===== src/rtl/seq_restoring_divider_pkg.sv =====
// Shared definitions for the sequential restoring divider.
package seq_restoring_divider_pkg;

  // Default operand/result width.
  localparam int DIV_WIDTH = 4;

  // Divider control states.
  typedef enum logic [1:0] {
    ST_IDLE = 2'd0,
    ST_RUN  = 2'd1,
    ST_FIN  = 2'd2
  } div_state_t;

  // Width of an iteration counter that must reach w.
  function automatic int cnt_width(input int w);
    return $clog2(w + 1);
  endfunction

  localparam int DIV_CNT_W = cnt_width(DIV_WIDTH);

endpackage


===== src/rtl/seq_restoring_divider_addsub.sv =====
// N-bit ripple-carry adder/subtractor: k=0 -> a+b, k=1 -> a-b.
module nbit_addsub #(
  parameter int N = 5
) (
  input  logic [N-1:0] a,
  input  logic [N-1:0] b,
  input  logic         k,
  output logic [N-1:0] sum,
  output logic         overflow
);

  logic [N-1:0] b_x;
  logic [N:0]   c;

  // Full-adder chain; subtract by inverting b and injecting carry-in 1.
  always_comb begin
    b_x  = b ^ {N{k}};
    c    = '0;
    c[0] = k;
    sum  = '0;
    for (int unsigned i = 0; i < N; i++) begin
      sum[i]   = a[i] ^ b_x[i] ^ c[i];
      c[i + 1] = (a[i] & b_x[i]) | (c[i] & (a[i] ^ b_x[i]));
    end
    overflow = c[N] ^ c[N-1];
  end

endmodule


===== src/rtl/seq_restoring_divider.sv =====
// Multi-cycle unsigned restoring divider with start/done handshake.
module seq_restoring_divider
  import seq_restoring_divider_pkg::*;
#(
  parameter int WIDTH = DIV_WIDTH
) (
  input  logic             clk,
  input  logic             reset,
  input  logic             start,
  input  logic [WIDTH-1:0] dividend,
  input  logic [WIDTH-1:0] divisor,
  output logic             busy,
  output logic             done,
  output logic [WIDTH-1:0] quotient,
  output logic [WIDTH-1:0] remainder,
  output logic             div_by_zero
);

  localparam int CNT_W = cnt_width(WIDTH);
  localparam logic [CNT_W-1:0] LAST_ITER = CNT_W'(WIDTH - 1);

  div_state_t       state_q, state_d;
  logic [CNT_W-1:0] cnt_q, cnt_d;
  // R is kept WIDTH bits wide: its top bit is always zero between iterations
  // (R < divisor), so only the shifted value needs the extra bit.
  logic [WIDTH-1:0] r_q, r_d;
  logic [WIDTH-1:0] q_q, q_d;
  logic [WIDTH-1:0] dvs_q, dvs_d;
  logic             zdiv_q, zdiv_d;
  logic             busy_q, busy_d;
  logic             done_q, done_d;
  logic [WIDTH-1:0] quo_q, quo_d;
  logic [WIDTH-1:0] rem_q, rem_d;
  logic             dbz_q, dbz_d;

  logic [WIDTH:0]   r_sh;
  logic [WIDTH:0]   t;
  logic [WIDTH-1:0] r_next;
  logic [WIDTH-1:0] q_next;

  // Trial subtraction on the shared adder-subtractor, subtract mode.
  assign r_sh = {r_q, q_q[WIDTH-1]};

  nbit_addsub #(
    .N (WIDTH + 1)
  ) u_addsub (
    .a        (r_sh),
    .b        ({1'b0, dvs_q}),
    .k        (1'b1),
    .sum      (t),
    .overflow ()
  );

  // Non-negative trial result is kept and sets the quotient bit; else restore.
  always_comb begin
    r_next = t[WIDTH] ? r_sh[WIDTH-1:0] : t[WIDTH-1:0];
    q_next = {q_q[WIDTH-2:0], ~t[WIDTH]};
  end

  // Next-state, datapath and output-register logic.
  always_comb begin
    state_d = state_q;
    cnt_d   = cnt_q;
    r_d     = r_q;
    q_d     = q_q;
    dvs_d   = dvs_q;
    zdiv_d  = zdiv_q;
    busy_d  = busy_q;
    done_d  = 1'b0;
    quo_d   = quo_q;
    rem_d   = rem_q;
    dbz_d   = dbz_q;
    case (state_q)
      ST_IDLE: begin
        if (start) begin
          dvs_d   = divisor;
          q_d     = dividend;
          r_d     = '0;
          cnt_d   = '0;
          zdiv_d  = (divisor == '0);
          busy_d  = 1'b1;
          state_d = ST_RUN;
        end
      end
      ST_RUN: begin
        // A zero divisor spends a single RUN cycle so done lands one cycle
        // after acceptance, then reports all-ones and the original dividend.
        if (zdiv_q) begin
          state_d = ST_FIN;
          done_d  = 1'b1;
          quo_d   = '1;
          rem_d   = q_q;
          dbz_d   = 1'b1;
        end else begin
          r_d   = r_next;
          q_d   = q_next;
          cnt_d = cnt_q + 1'b1;
          if (cnt_q == LAST_ITER) begin
            state_d = ST_FIN;
            done_d  = 1'b1;
            quo_d   = q_next;
            rem_d   = r_next;
            dbz_d   = 1'b0;
          end
        end
      end
      ST_FIN: begin
        busy_d  = 1'b0;
        state_d = ST_IDLE;
      end
      default: begin
        busy_d  = 1'b0;
        state_d = ST_IDLE;
      end
    endcase
  end

  // State and output registers with synchronous reset.
  always_ff @(posedge clk) begin
    if (reset) begin
      state_q <= ST_IDLE;
      cnt_q   <= '0;
      r_q     <= '0;
      q_q     <= '0;
      dvs_q   <= '0;
      zdiv_q  <= 1'b0;
      busy_q  <= 1'b0;
      done_q  <= 1'b0;
      quo_q   <= '0;
      rem_q   <= '0;
      dbz_q   <= 1'b0;
    end else begin
      state_q <= state_d;
      cnt_q   <= cnt_d;
      r_q     <= r_d;
      q_q     <= q_d;
      dvs_q   <= dvs_d;
      zdiv_q  <= zdiv_d;
      busy_q  <= busy_d;
      done_q  <= done_d;
      quo_q   <= quo_d;
      rem_q   <= rem_d;
      dbz_q   <= dbz_d;
    end
  end

  assign busy        = busy_q;
  assign done        = done_q;
  assign quotient    = quo_q;
  assign remainder   = rem_q;
  assign div_by_zero = dbz_q;

endmodule


===== config.mk =====
export PLATFORM = ihp-sg13g2
export DESIGN_NAME = seq_restoring_divider
export DESIGN_NICKNAME = d
export VERILOG_FILES = /design/src/rtl/seq_restoring_divider_pkg.sv /design/src/rtl/seq_restoring_divider_addsub.sv /design/src/rtl/seq_restoring_divider.sv
export SDC_FILE = /design/constraint.sdc
export NUM_CORES = 1
export LEC_CHECK = 0
export ABC_AREA = 1
export BUFFER_PORTS_ARGS = -buffer_cell sg13g2_buf_2
export CAP_MARGIN = 25
export CORE_ASPECT_RATIO = 0.75
export CORE_MARGIN = 17
export CORE_UTILIZATION = 52
export CTS_BUF_LIST = sg13g2_buf_4 sg13g2_buf_8
export DETAILED_ROUTE_END_ITERATION = 8
export PLACE_DENSITY = 0.89
export REMOVE_ABC_BUFFERS = 1
export SKIP_LAST_GASP = 1
export SYNTH_ARGS = -nofsm -noshare
export SYNTH_HDL_FRONTEND = slang
export SYNTH_SLANG_ARGS = --single-unit
export TNS_END_PERCENT = 100

===== constraint.sdc =====
create_clock -name clk -period 1 [get_ports clk]
set_input_delay 0.2 -clock clk [delete_from_list [all_inputs] [get_ports clk]]
set_output_delay 0.2 -clock clk [all_outputs]
set_load 0.05 [all_outputs]

==> flow_metrics.tcl, run 1 <==
set metrics [dict create \
    via_per_inst 5.14 \
    route.metal4.wl_um 298 \
    cts.sinks 29 \
    diodes 0 \
    power_frac_seq 0.591 \
    finClkSkew_ns 0.00521 \
    tightestPinTransition_ns 0.182 \
    die_h_um 96.7 \
    synth_top_cell_by_area "dfrbpq_1" \
    taps 0 \
    holdBufCountCts 0 \
    setup_slack_ns -0.248 \
    grt_pass1_vias 1458 \
    crit_path_start_kind "register" \
    power.total_mw 2.83 \
    clk_pin_slew_worst_paths_ns 0.04 \
    rsz0062_at_grt "true" \
    fin_util 0.718 \
    clockRootBuffer "buf_4" \
    dr_total_vias 1424 \
    synth_area_leaders "dfrbpq_1, nand2_1, a21oi_1" \
    p_switching_uw 627 \
    cap_violations 0 \
    core-area_um2 5020 \
    clk_latency_ns 0.22 \
    die_x_um 118 \
    syn-cell-area_um2 2730 \
    drv_fanout 0 \
    cp_slowest_cell "dfrbpq_1" \
    ir_worst_vdd_v 0.00448 \
    power.leakage_nw 108 \
    r2r_slack_ns -0.25 \
    relSlewSlack 0.927 \
    path_depth 12 \
    finalWirelength_um 5450 \
    yosysUniqueCellTypes 22 \
    numCtsBuffers 9 \
    startpoint "dvs_q[1]$_SDFFE_PP0P_" \
    numPortBuffers 21 \
    die-area_um2 11400 \
    start_util 0.543 \
    ys.flop_type "dfrbpq_1" \
    synth_warnings 1 \
    worstPathRequired_ns 1.10 \
    fin_nets 287 \
    highest_layer "Metal4" \
    clk_path_buf_depth 2 \
    multi_input_area_um2 1220 \
    ys_seq_elements 29 \
    yosysMostFrequentCell "nand2_1" \
    num_rows 16 \
    synthTopCellsByCount "nand2_1, dfrbpq_1, a21oi_1" \
    worstReg2RegEnd "remainder[1]$_SDFFE_PP0P_" \
    crit_chain "inv_2 > nor2_2 > o21ai_1 > nand2_1 > nand2_2 > nand2_2 > nand3_1 > nand2_2 > o21ai_1 > nand2_1 > nand2_2 > a21oi_2" \
    crit_end "remainder[1]$_SDFFE_PP0P_" \
    synthCells 181 \
    seq_area_frac_synth 0.521 \
    cp-end-kind "register" \
    critPathKind "register to register" \
    finalHoldViolations 0 \
    fmax_mhz 801 \
    powerDensity_nw_per_um2 785 \
    drt_drc_violations_left 0 \
    critPathMaxFanout 6 \
    dp_hpwl_um 3990 \
    ioPinCount 22 \
    syn_area_per_cell_um2 15.1 \
    synth_top_area_share 0.521 \
    min-delay-path-class "input port to register" \
    setup_violations 10 \
    grt_pass1_wl_um 8810 \
    grt_max_degree 9 \
    cts_tree "built" \
    wire_per_inst_um 19.7 \
    arrival_ns 1.34 \
    place_area_um2 3310 \
    htreeDepth 3 \
    metal2Wirelength_um 2930 \
    drt_first_pass_iters 4 \
    postRouteAntennaNets 0 \
    gr-usage-all-layers 0.0711 \
    gp_congestion 0.467 \
    path_common_cell "nand2_2" \
    r2r_start "dvs_q[1]$_SDFFE_PP0P_" \
    fillerInstances 238 \
    max_stage_delay_ns 0.18 \
    crit_family "simple AND/OR/NAND/NOR gates" \
    violations "setup timing" \
    layout-drive-gt1-share 0.274 \
    regArea_um2 1420 \
    ff2ff_path_depth 12 \
    wl_metal3_um 2220 \
    swShare 0.222 \
    drv_slew 0 \
    area_growth_pct 32.3 \
    crit_buf_inv 1 \
    gr-total-overflow 0 \
    whs_ns 0.154 \
    final_cell_area_um2 3610 \
    finalCritPeriodShare 1.25 \
    combPwrFrac 0.192 \
    outcome "finished with violations" \
    power.internal_mw 2.20 \
    fin_crit_ns 1.25 \
    first_iter_violations 145 \
    antenna_found_initial 0 \
    clkPwrFrac 0.217 \
]
[power groups by stage]
stage / Sequential, mW / Clock [mW] / Combinational (mW)
6_report: 1.67 / 0.613 / 0.542
5_1_grt: 1.67 / 0.689 / 0.606
4_1_cts: 1.67 / 0.628 / 0.486
3_5_place_dp: 1.69 / 0 / 0.443
3_3_place_gp: 1.69 / 0 / 0.433
2_1_floorplan: 1.70 / 0 / 0.284
[worst min path at each step]
stage | depth (start not counted) | from | to
after CTS | 2 | reset | q_q[0]$_SDFFE_PP0P_
final | 2 | reset | q_q[0]$_SDFFE_PP0P_
after global routing | 2 | reset | q_q[0]$_SDFFE_PP0P_
after global placement | 2 | cnt_q[1]$_SDFFE_PP0P_ | cnt_q[1]$_SDFFE_PP0P_
after floorplan | 1 | reset | r_q[1]$_SDFFE_PP0P_
after detailed placement | 2 | cnt_q[1]$_SDFFE_PP0P_ | cnt_q[1]$_SDFFE_PP0P_
[per-stage QoR]
stage	TNS, ns	setup WS [ns]	instances
after floorplan	-1.23	-0.147	204
after global placement	-0.774	-0.162	256
after detailed placement	-1.23	-0.195	256
after CTS	-1.21	-0.179	274
after global routing	-3.48	-0.385	277
final	-2.01	-0.248	277
[flip-flops by register name, summed over array words and instances (netlist names)]
| register | flops |
|---|---|
| remainder | 4 |
| div_by_zero | 1 |
| done | 1 |
| zdiv_q | 1 |
| cnt_q | 3 |
| state_q | 2 |
| r_q | 4 |
| q_q | 4 |
| dvs_q | 4 |
| busy | 1 |
| quotient | 4 |
[cells in the final DEF (no fill, tap or decap)]
cell      netlist  routed
a21oi_2         4       8
a21oi_1        26      22
tiehi           1      29
nand3_1         4       4
nand2_1        36      27
a221oi_1        1       1
nor3_1          3       3
nor2_1         11       6
xnor2_1         3       3
o21ai_1        19      19
inv_2           3       4
and3_1          1       1
dfrbpq_1       29      27
dfrbpq_2        0       2
buf_4           1       9
nand2b_1        5       5
nor2_2          3       8
xor2_1          2       2
a22oi_1         1       1
buf_2           0      29
nor2b_1         1       1
buf_1           4      32
inv_1          16      18
nand2_2         7      16
[area by class of cell]
class,instances,share of cell area
clock buffer,9,0.0362
clock inverter,3,0.00453
inverter,19,0.0307
multi-input combinational,127,0.338
sequential,29,0.395
tie,29,0.0584
timing repair buffer,61,0.137
[cell families (layout without fill, tap and decap cells)]
kind of cell / Yosys count / in the layout / synth area share
AOI/OAI and AO/OA: 51 / 51 / 0.180
and+or+nand+nor: 71 / 71 / 0.213
buffers and inverters: 24 / 92 / 0.0559
xor gates and xnor gates: 5 / 5 / 0.0266
other: 1 / 29 / 0.00266
DFF: 29 / 29 / 0.521
[metal layers]
metal,track usage,vias up
Metal3,0.111,48
Metal2,0.179,601
Metal4,0.00427,0
Metal1,-,775
Metal5,0,-
[repair_timing]
item,4_1_cts,5_1_grt
endpoints found under the hold margin,0,0
pin swaps,9,9
endpoints found under the setup margin,13,19
gates resized for setup,13,13
cloned,0,0
setup buffers,7,7
Power figures use the tool's default switching activity.
==> inputs of run 2 (changes only) <==
Settings changed: PLACE_DENSITY 0.89 to 0.88, SLEW_MARGIN set to 20, SYNTH_HIERARCHICAL set to 1.
==> run 2 against run 1 <==
Against the previous run: the flow still finishes with violations (setup timing); combinational power shrank 2%; clock power grew 3%; final area grew 8.3%; setup slack lost 0.078 ns; sequential power is essentially flat; area after synthesis grew 9.5%; core utilization grew 2.5 points; critical path type unchanged.
==> flow_metrics.tcl, run 2 <==
set metrics [dict create \
    outcome "finished with violations" \
    violations "setup timing" \
    drt_first_pass_iters 4 \
    die_h_um 99.6 \
    fmax_mhz 754 \
    clk_pin_slew_worst_paths_ns 0.04 \
    clk_path_buf_depth 2 \
    powerDensity_nw_per_um2 733 \
    via_per_inst 4.93 \
    dp.cells 302 \
    drv_slew 0 \
    grt_pass1_wl_um 9380 \
    final_cell_mix "nand2_1, tiehi, buf_1, nor2_1, dfrbpq_1" \
    metal2Wirelength_um 2800 \
    finalHoldViolations 0 \
    fin_crit_ns 1.33 \
    power.total_mw 2.86 \
    cp-end-kind "register" \
    antenna_found_initial 0 \
    cts.sinks 29 \
    min-delay-path-class "input port to register" \
    postRouteAntennaNets 0 \
    synthCells 217 \
    syn_area_per_cell_um2 13.8 \
    die-area_um2 12100 \
    finClkSkew_ns 0.00672 \
    wire_per_inst_um 17.6 \
    dp_hpwl_um 4380 \
    instances_no_fill 317 \
    area_growth_pct 30.8 \
    cts_tree "built" \
    arrival_ns 1.43 \
    gp_congestion 0.469 \
    syn-cell-area_um2 2980 \
    highest_layer "Metal4" \
    relSlewSlack 0.913 \
    worstPathRequired_ns 1.10 \
    wl_metal3_um 2540 \
    drv_fanout 0 \
    ioPinCount 22 \
    route.metal4.wl_um 245 \
    fillerInstances 260 \
    finalCritPeriodShare 1.33 \
    first_iter_violations 103 \
    die_x_um 121 \
    rsz0062_at_grt "true" \
    drt_drc_violations_left 0 \
    diodes 0 \
    gr-usage-all-layers 0.0712 \
    start_util 0.568 \
    setup_violations 10 \
    tightestPinTransition_ns 0.217 \
    setup_slack_ns -0.326 \
    tns_ns -2.94 \
    numCtsBuffers 9 \
    synth_warnings 4 \
    crit_path_start_kind "register" \
    finalWirelength_um 5590 \
    numPortBuffers 21 \
    multi_input_area_um2 1450 \
    num_rows 16 \
    clk_latency_ns 0.22 \
    cap_violations 0 \
    gr-total-overflow 0 \
    fin_nets 327 \
    regArea_um2 1420 \
    core-area_um2 5250 \
    dr_total_vias 1563 \
    grt_pass1_vias 1655 \
    final_common_cell "nand2_1" \
    grt_max_degree 9 \
    pre_cts_slack_ns -0.371 \
    ir_worst_vdd_v 0.00632 \
    taps 0 \
    layout-drive-gt1-share 0.237 \
    critPathKind "register to register" \
    htreeDepth 3 \
    clockRootBuffer "buf_4" \
    critPathMaxFanout 4 \
    power.leakage_nw 103 \
]
[run 2: path summary, 6_finish.rpt]
check	endpoint	startpoint	cells past startpoint	slack [ns]
hold / removal	dvs_q[3]$_SDFFE_PP0P_	divisor[3]	3	0.16
setup / recovery	remainder[0]$_SDFFE_PP0P_	dvs_q[0]$_SDFFE_PP0P_	14	-0.33
hold reg to reg	busy$_SDFFE_PP0P_	busy$_SDFFE_PP0P_	2	0.28
setup reg to reg	remainder[0]$_SDFFE_PP0P_	dvs_q[0]$_SDFFE_PP0P_	14	-0.33
[run 2: report_power, final]
group | total (mW) | switching, mW | internal (mW)
logic | 0.531 | 0.325 | 0.206
clock network | 0.630 | 0.293 | 0.337
registers | 1.70 | 0.0320 | 1.67
total | 2.86 | 0.650 | 2.21
[run 2: metrics by stage]
| step | utilization | hold slack, ns | cell area (µm²) |
|---|---|---|---|
| 6_report | 0.743 | 0.156 | 3900 |
| 5_1_grt | 0.743 | 0.161 | 3900 |
| 4_1_cts | 0.741 | 0.148 | 3890 |
| 3_5_place_dp | 0.697 | 0.276 | 3660 |
| 3_3_place_gp | 0.697 | 0.277 | 3660 |
| 2_1_floorplan | - | 0.253 | 3210 |
[run 2: layer usage]
metal   GRT usage  up-vias
Metal1          -      866
Metal2      0.168      654
Metal3      0.121       43
Metal4    0.00160        0
Metal5          0        -
[run 2: critical path: stages (launching register included)]
cell and delay, ns:
dfrbpq_2 0.20, o21ai_1 0.16, a21oi_2 0.10, o21ai_1 0.14
nand2_2 0.08, nand2_2 0.04, nand2_2 0.05, nand2_2 0.05
buf_2 0.10, nand2_2 0.06, nand2_2 0.05, nand2_1 0.05
nand2_1 0.04, nor2_1 0.04, nor2_1 0.05
[run 2: cell type report]
class / count / area share
clock buffers: 9 / 0.0335
clock inverters: 3 / 0.00418
inverters: 26 / 0.0395
multi-input cells: 158 / 0.371
flip-flops and latches: 29 / 0.365
tie cells: 35 / 0.0651
repair buffers: 57 / 0.122
[run 2: repair_timing]
action,CTS,global route
hold buffers,0,0
pin swaps,12,4
setup endpoints to repair,10,12
setup buffers,2,1
gates resized for setup,21,1
==> inputs of run 3 (changes only) <==
==> constraint.sdc (replaced) <==
create_clock -name clk -period 1 [get_ports clk]
set_input_delay 0.1 -clock clk [delete_from_list [all_inputs] [get_ports clk]]
set_output_delay 0.1 -clock clk [all_outputs]
set_load 0.05 [all_outputs]
==> run 3 against run 2 <==
Against the previous run: critical path depth down 1; highest routed layer unchanged; the run still ends with setup timing unresolved; critical path type unchanged; register-to-register slack worse by 0.06 ns; via count up 4.4%; critical endpoint is now r_q[0]$_SDFFE_PP0P_; count of clock-buffer cells in the layout unchanged.
==> flow_metrics.tcl, run 3 (synthesis gave the netlist of run 2 again) <==
set metrics [dict create \
    fin_nets 338 \
    power.leakage_nw 99.6 \
    drt_drc_violations_left 0 \
    cap_violations 0 \
    clockRootBuffer "buf_4" \
    hold_path_end "dvs_q[3]$_SDFFE_PP0P_" \
    fin_crit_ns 1.39 \
    ff2ff_path_depth 13 \
    tns_ns -3.62 \
    critPathKind "register to register" \
    clk_pin_slew_worst_paths_ns 0.04 \
    relSlewSlack 0.933 \
    min_path_cells 3 \
    die_h_um 99.6 \
    start_util 0.568 \
    arrival_ns 1.49 \
    finalHoldViolations 0 \
    crit_chain "o21ai_1 > a21oi_2 > o21ai_1 > nand2_2 > nand2_2 > nand2_2 > nand2_2 > buf_8 > nand2_2 > nand2_2 > buf_1 > nand2_1 > a21oi_1" \
    gr-usage-all-layers 0.0754 \
    ioPinCount 22 \
    layout-drive-gt1-share 0.268 \
    die_x_um 121 \
    numCtsBuffers 9 \
    fmax_mhz 719 \
    ir_worst_vdd_v 0.00566 \
    cp-end-kind "register" \
    dp_hpwl_um 4420 \
    htreeDepth 3 \
    taps 0 \
    tightestPinTransition_ns 0.167 \
    worstPathRequired_ns 1.10 \
    cts_tree "built" \
    grt_pass1_wl_um 9870 \
    first_iter_violations 111 \
    outcome "finished with violations" \
    worstReg2RegEnd "r_q[0]$_SDFFE_PP0P_" \
    via_per_inst 4.97 \
    grt_pass1_vias 1713 \
    diodes 0 \
    cp_slowest_cell "dfrbpq_2" \
    wire_per_inst_um 18.4 \
    gr-total-overflow 0 \
    powerDensity_nw_per_um2 729 \
    min-delay-path-class "input port to register" \
    r2r_start "dvs_q[0]$_SDFFE_PP0P_" \
    crit_path_start_kind "register" \
    grt_max_degree 9 \
    critPathMaxFanout 4 \
    final_common_cell "buf_1" \
    pre_cts_slack_ns -0.440 \
    num_rows 16 \
    antenna_found_initial 0 \
    postRouteAntennaNets 0 \
    violations "setup timing" \
    numPortBuffers 21 \
    drt_first_pass_iters 4 \
    dr_total_vias 1631 \
    drv_fanout 0 \
    setup_violations 10 \
    core-area_um2 5250 \
    area_growth_pct 35.4 \
    fillerInstances 243 \
    finClkSkew_ns 0.00562 \
    final_cell_mix "buf_1, nand2_1, tiehi, nand2_2, dfrbpq_1" \
    drv_slew 0 \
    gp_congestion 0.469 \
    setup_slack_ns -0.390 \
    clk_path_buf_depth 2 \
    finalCritPeriodShare 1.39 \
    max_stage_delay_ns 0.20 \
    cts.sinks 29 \
    die-area_um2 12100 \
    path_common_cell "nand2_2" \
    rsz0062_at_grt "true" \
    clk_latency_ns 0.23 \
    min_from "divisor[3]" \
    r2r_slack_ns -0.39 \
    finalWirelength_um 6020 \
]
==> run 3: cell types whose count changed in the layout (fill, tap and decap cells not counted), sizes merged <==
| cell | change |
|---|---|
| buf | +11 |
==> run 3: worst max path at each step <==
| stage | to | cells past startpoint | from |
|---|---|---|---|
| 2_1_floorplan | remainder[0]$_SDFFE_PP0P_ | 13 | dvs_q[0]$_SDFFE_PP0P_ |
| 3_3_place_gp | remainder[3]$_SDFFE_PP0P_ | 13 | dvs_q[0]$_SDFFE_PP0P_ |
| 3_5_place_dp | remainder[0]$_SDFFE_PP0P_ | 15 | dvs_q[0]$_SDFFE_PP0P_ |
| 4_1_cts | remainder[1]$_SDFFE_PP0P_ | 14 | dvs_q[1]$_SDFFE_PP0P_ |
| 5_1_grt | remainder[0]$_SDFFE_PP0P_ | 14 | dvs_q[2]$_SDFFE_PP0P_ |
| 6_report | r_q[0]$_SDFFE_PP0P_ | 13 | dvs_q[0]$_SDFFE_PP0P_ |
==> run 3: worst max-delay path, delay by kind of cell (launching register included) <==
family                 cells  cell delay, ns
buffers and inverters      2            0.16
AO/OA/AOI/OAI              4            0.51
flip-flops                 1            0.20
AND/OR/NAND/NOR            7            0.41
==> run 3: per-stage QoR <==
stage | power (mW) | cell area (µm²) | utilization | cells | hold WS (ns)
2_1_floorplan | 2.01 | 3210 | - | 248 | 0.153
3_3_place_gp | 2.17 | 3660 | 0.696 | 302 | 0.275
3_5_place_dp | 2.19 | 3660 | 0.696 | 302 | 0.279
4_1_cts | 2.91 | 4000 | 0.761 | 324 | 0.0440
5_1_grt | 3.07 | 4040 | 0.769 | 328 | 0.0438
6_report | 2.95 | 4040 | 0.769 | 328 | 0.0476
==> run 3: cell type report <==
cell class                      count  area, µm²  area share
Clock buffer                        9        131      0.0323
Tie cell                           35        254      0.0628
Multi-Input combinational cell    158       1490       0.368
Sequential cell                    29       1430       0.353
Timing Repair Buffer               68        572       0.141
Clock inverter                      3       16.3     0.00404
Inverter                           26        154      0.0382
==> run 3: what timing repair did <==
| item | 4_1_cts | 5_1_grt |
|---|---|---|
| setup endpoints to repair | 10 | 14 |
| hold buffers | 0 | 0 |
| resized for setup | 32 | 5 |
| endpoints found under the hold margin | 0 | 0 |
| setup buffers | 13 | 4 |
| pin swaps | 23 | 9 |
==> run 3: routing by layer <==
metal / vias to the layer above / GRT usage / part of all wire / wire length [µm]
Metal5: - / 0 / 0 / 0
Metal4: 0 / 0.00120 / 0.032 / 191
Metal3: 34 / 0.120 / 0.44 / 2680
Metal2: 712 / 0.190 / 0.52 / 3150
Metal1: 885 / - / - / -
==> run 3: report_power, final <==
part | switching [mW] | internal, mW
Sequential | 0.0324 | 1.67
Combinational | 0.363 | 0.251
Clock | 0.295 | 0.337
Total | 0.690 | 2.26
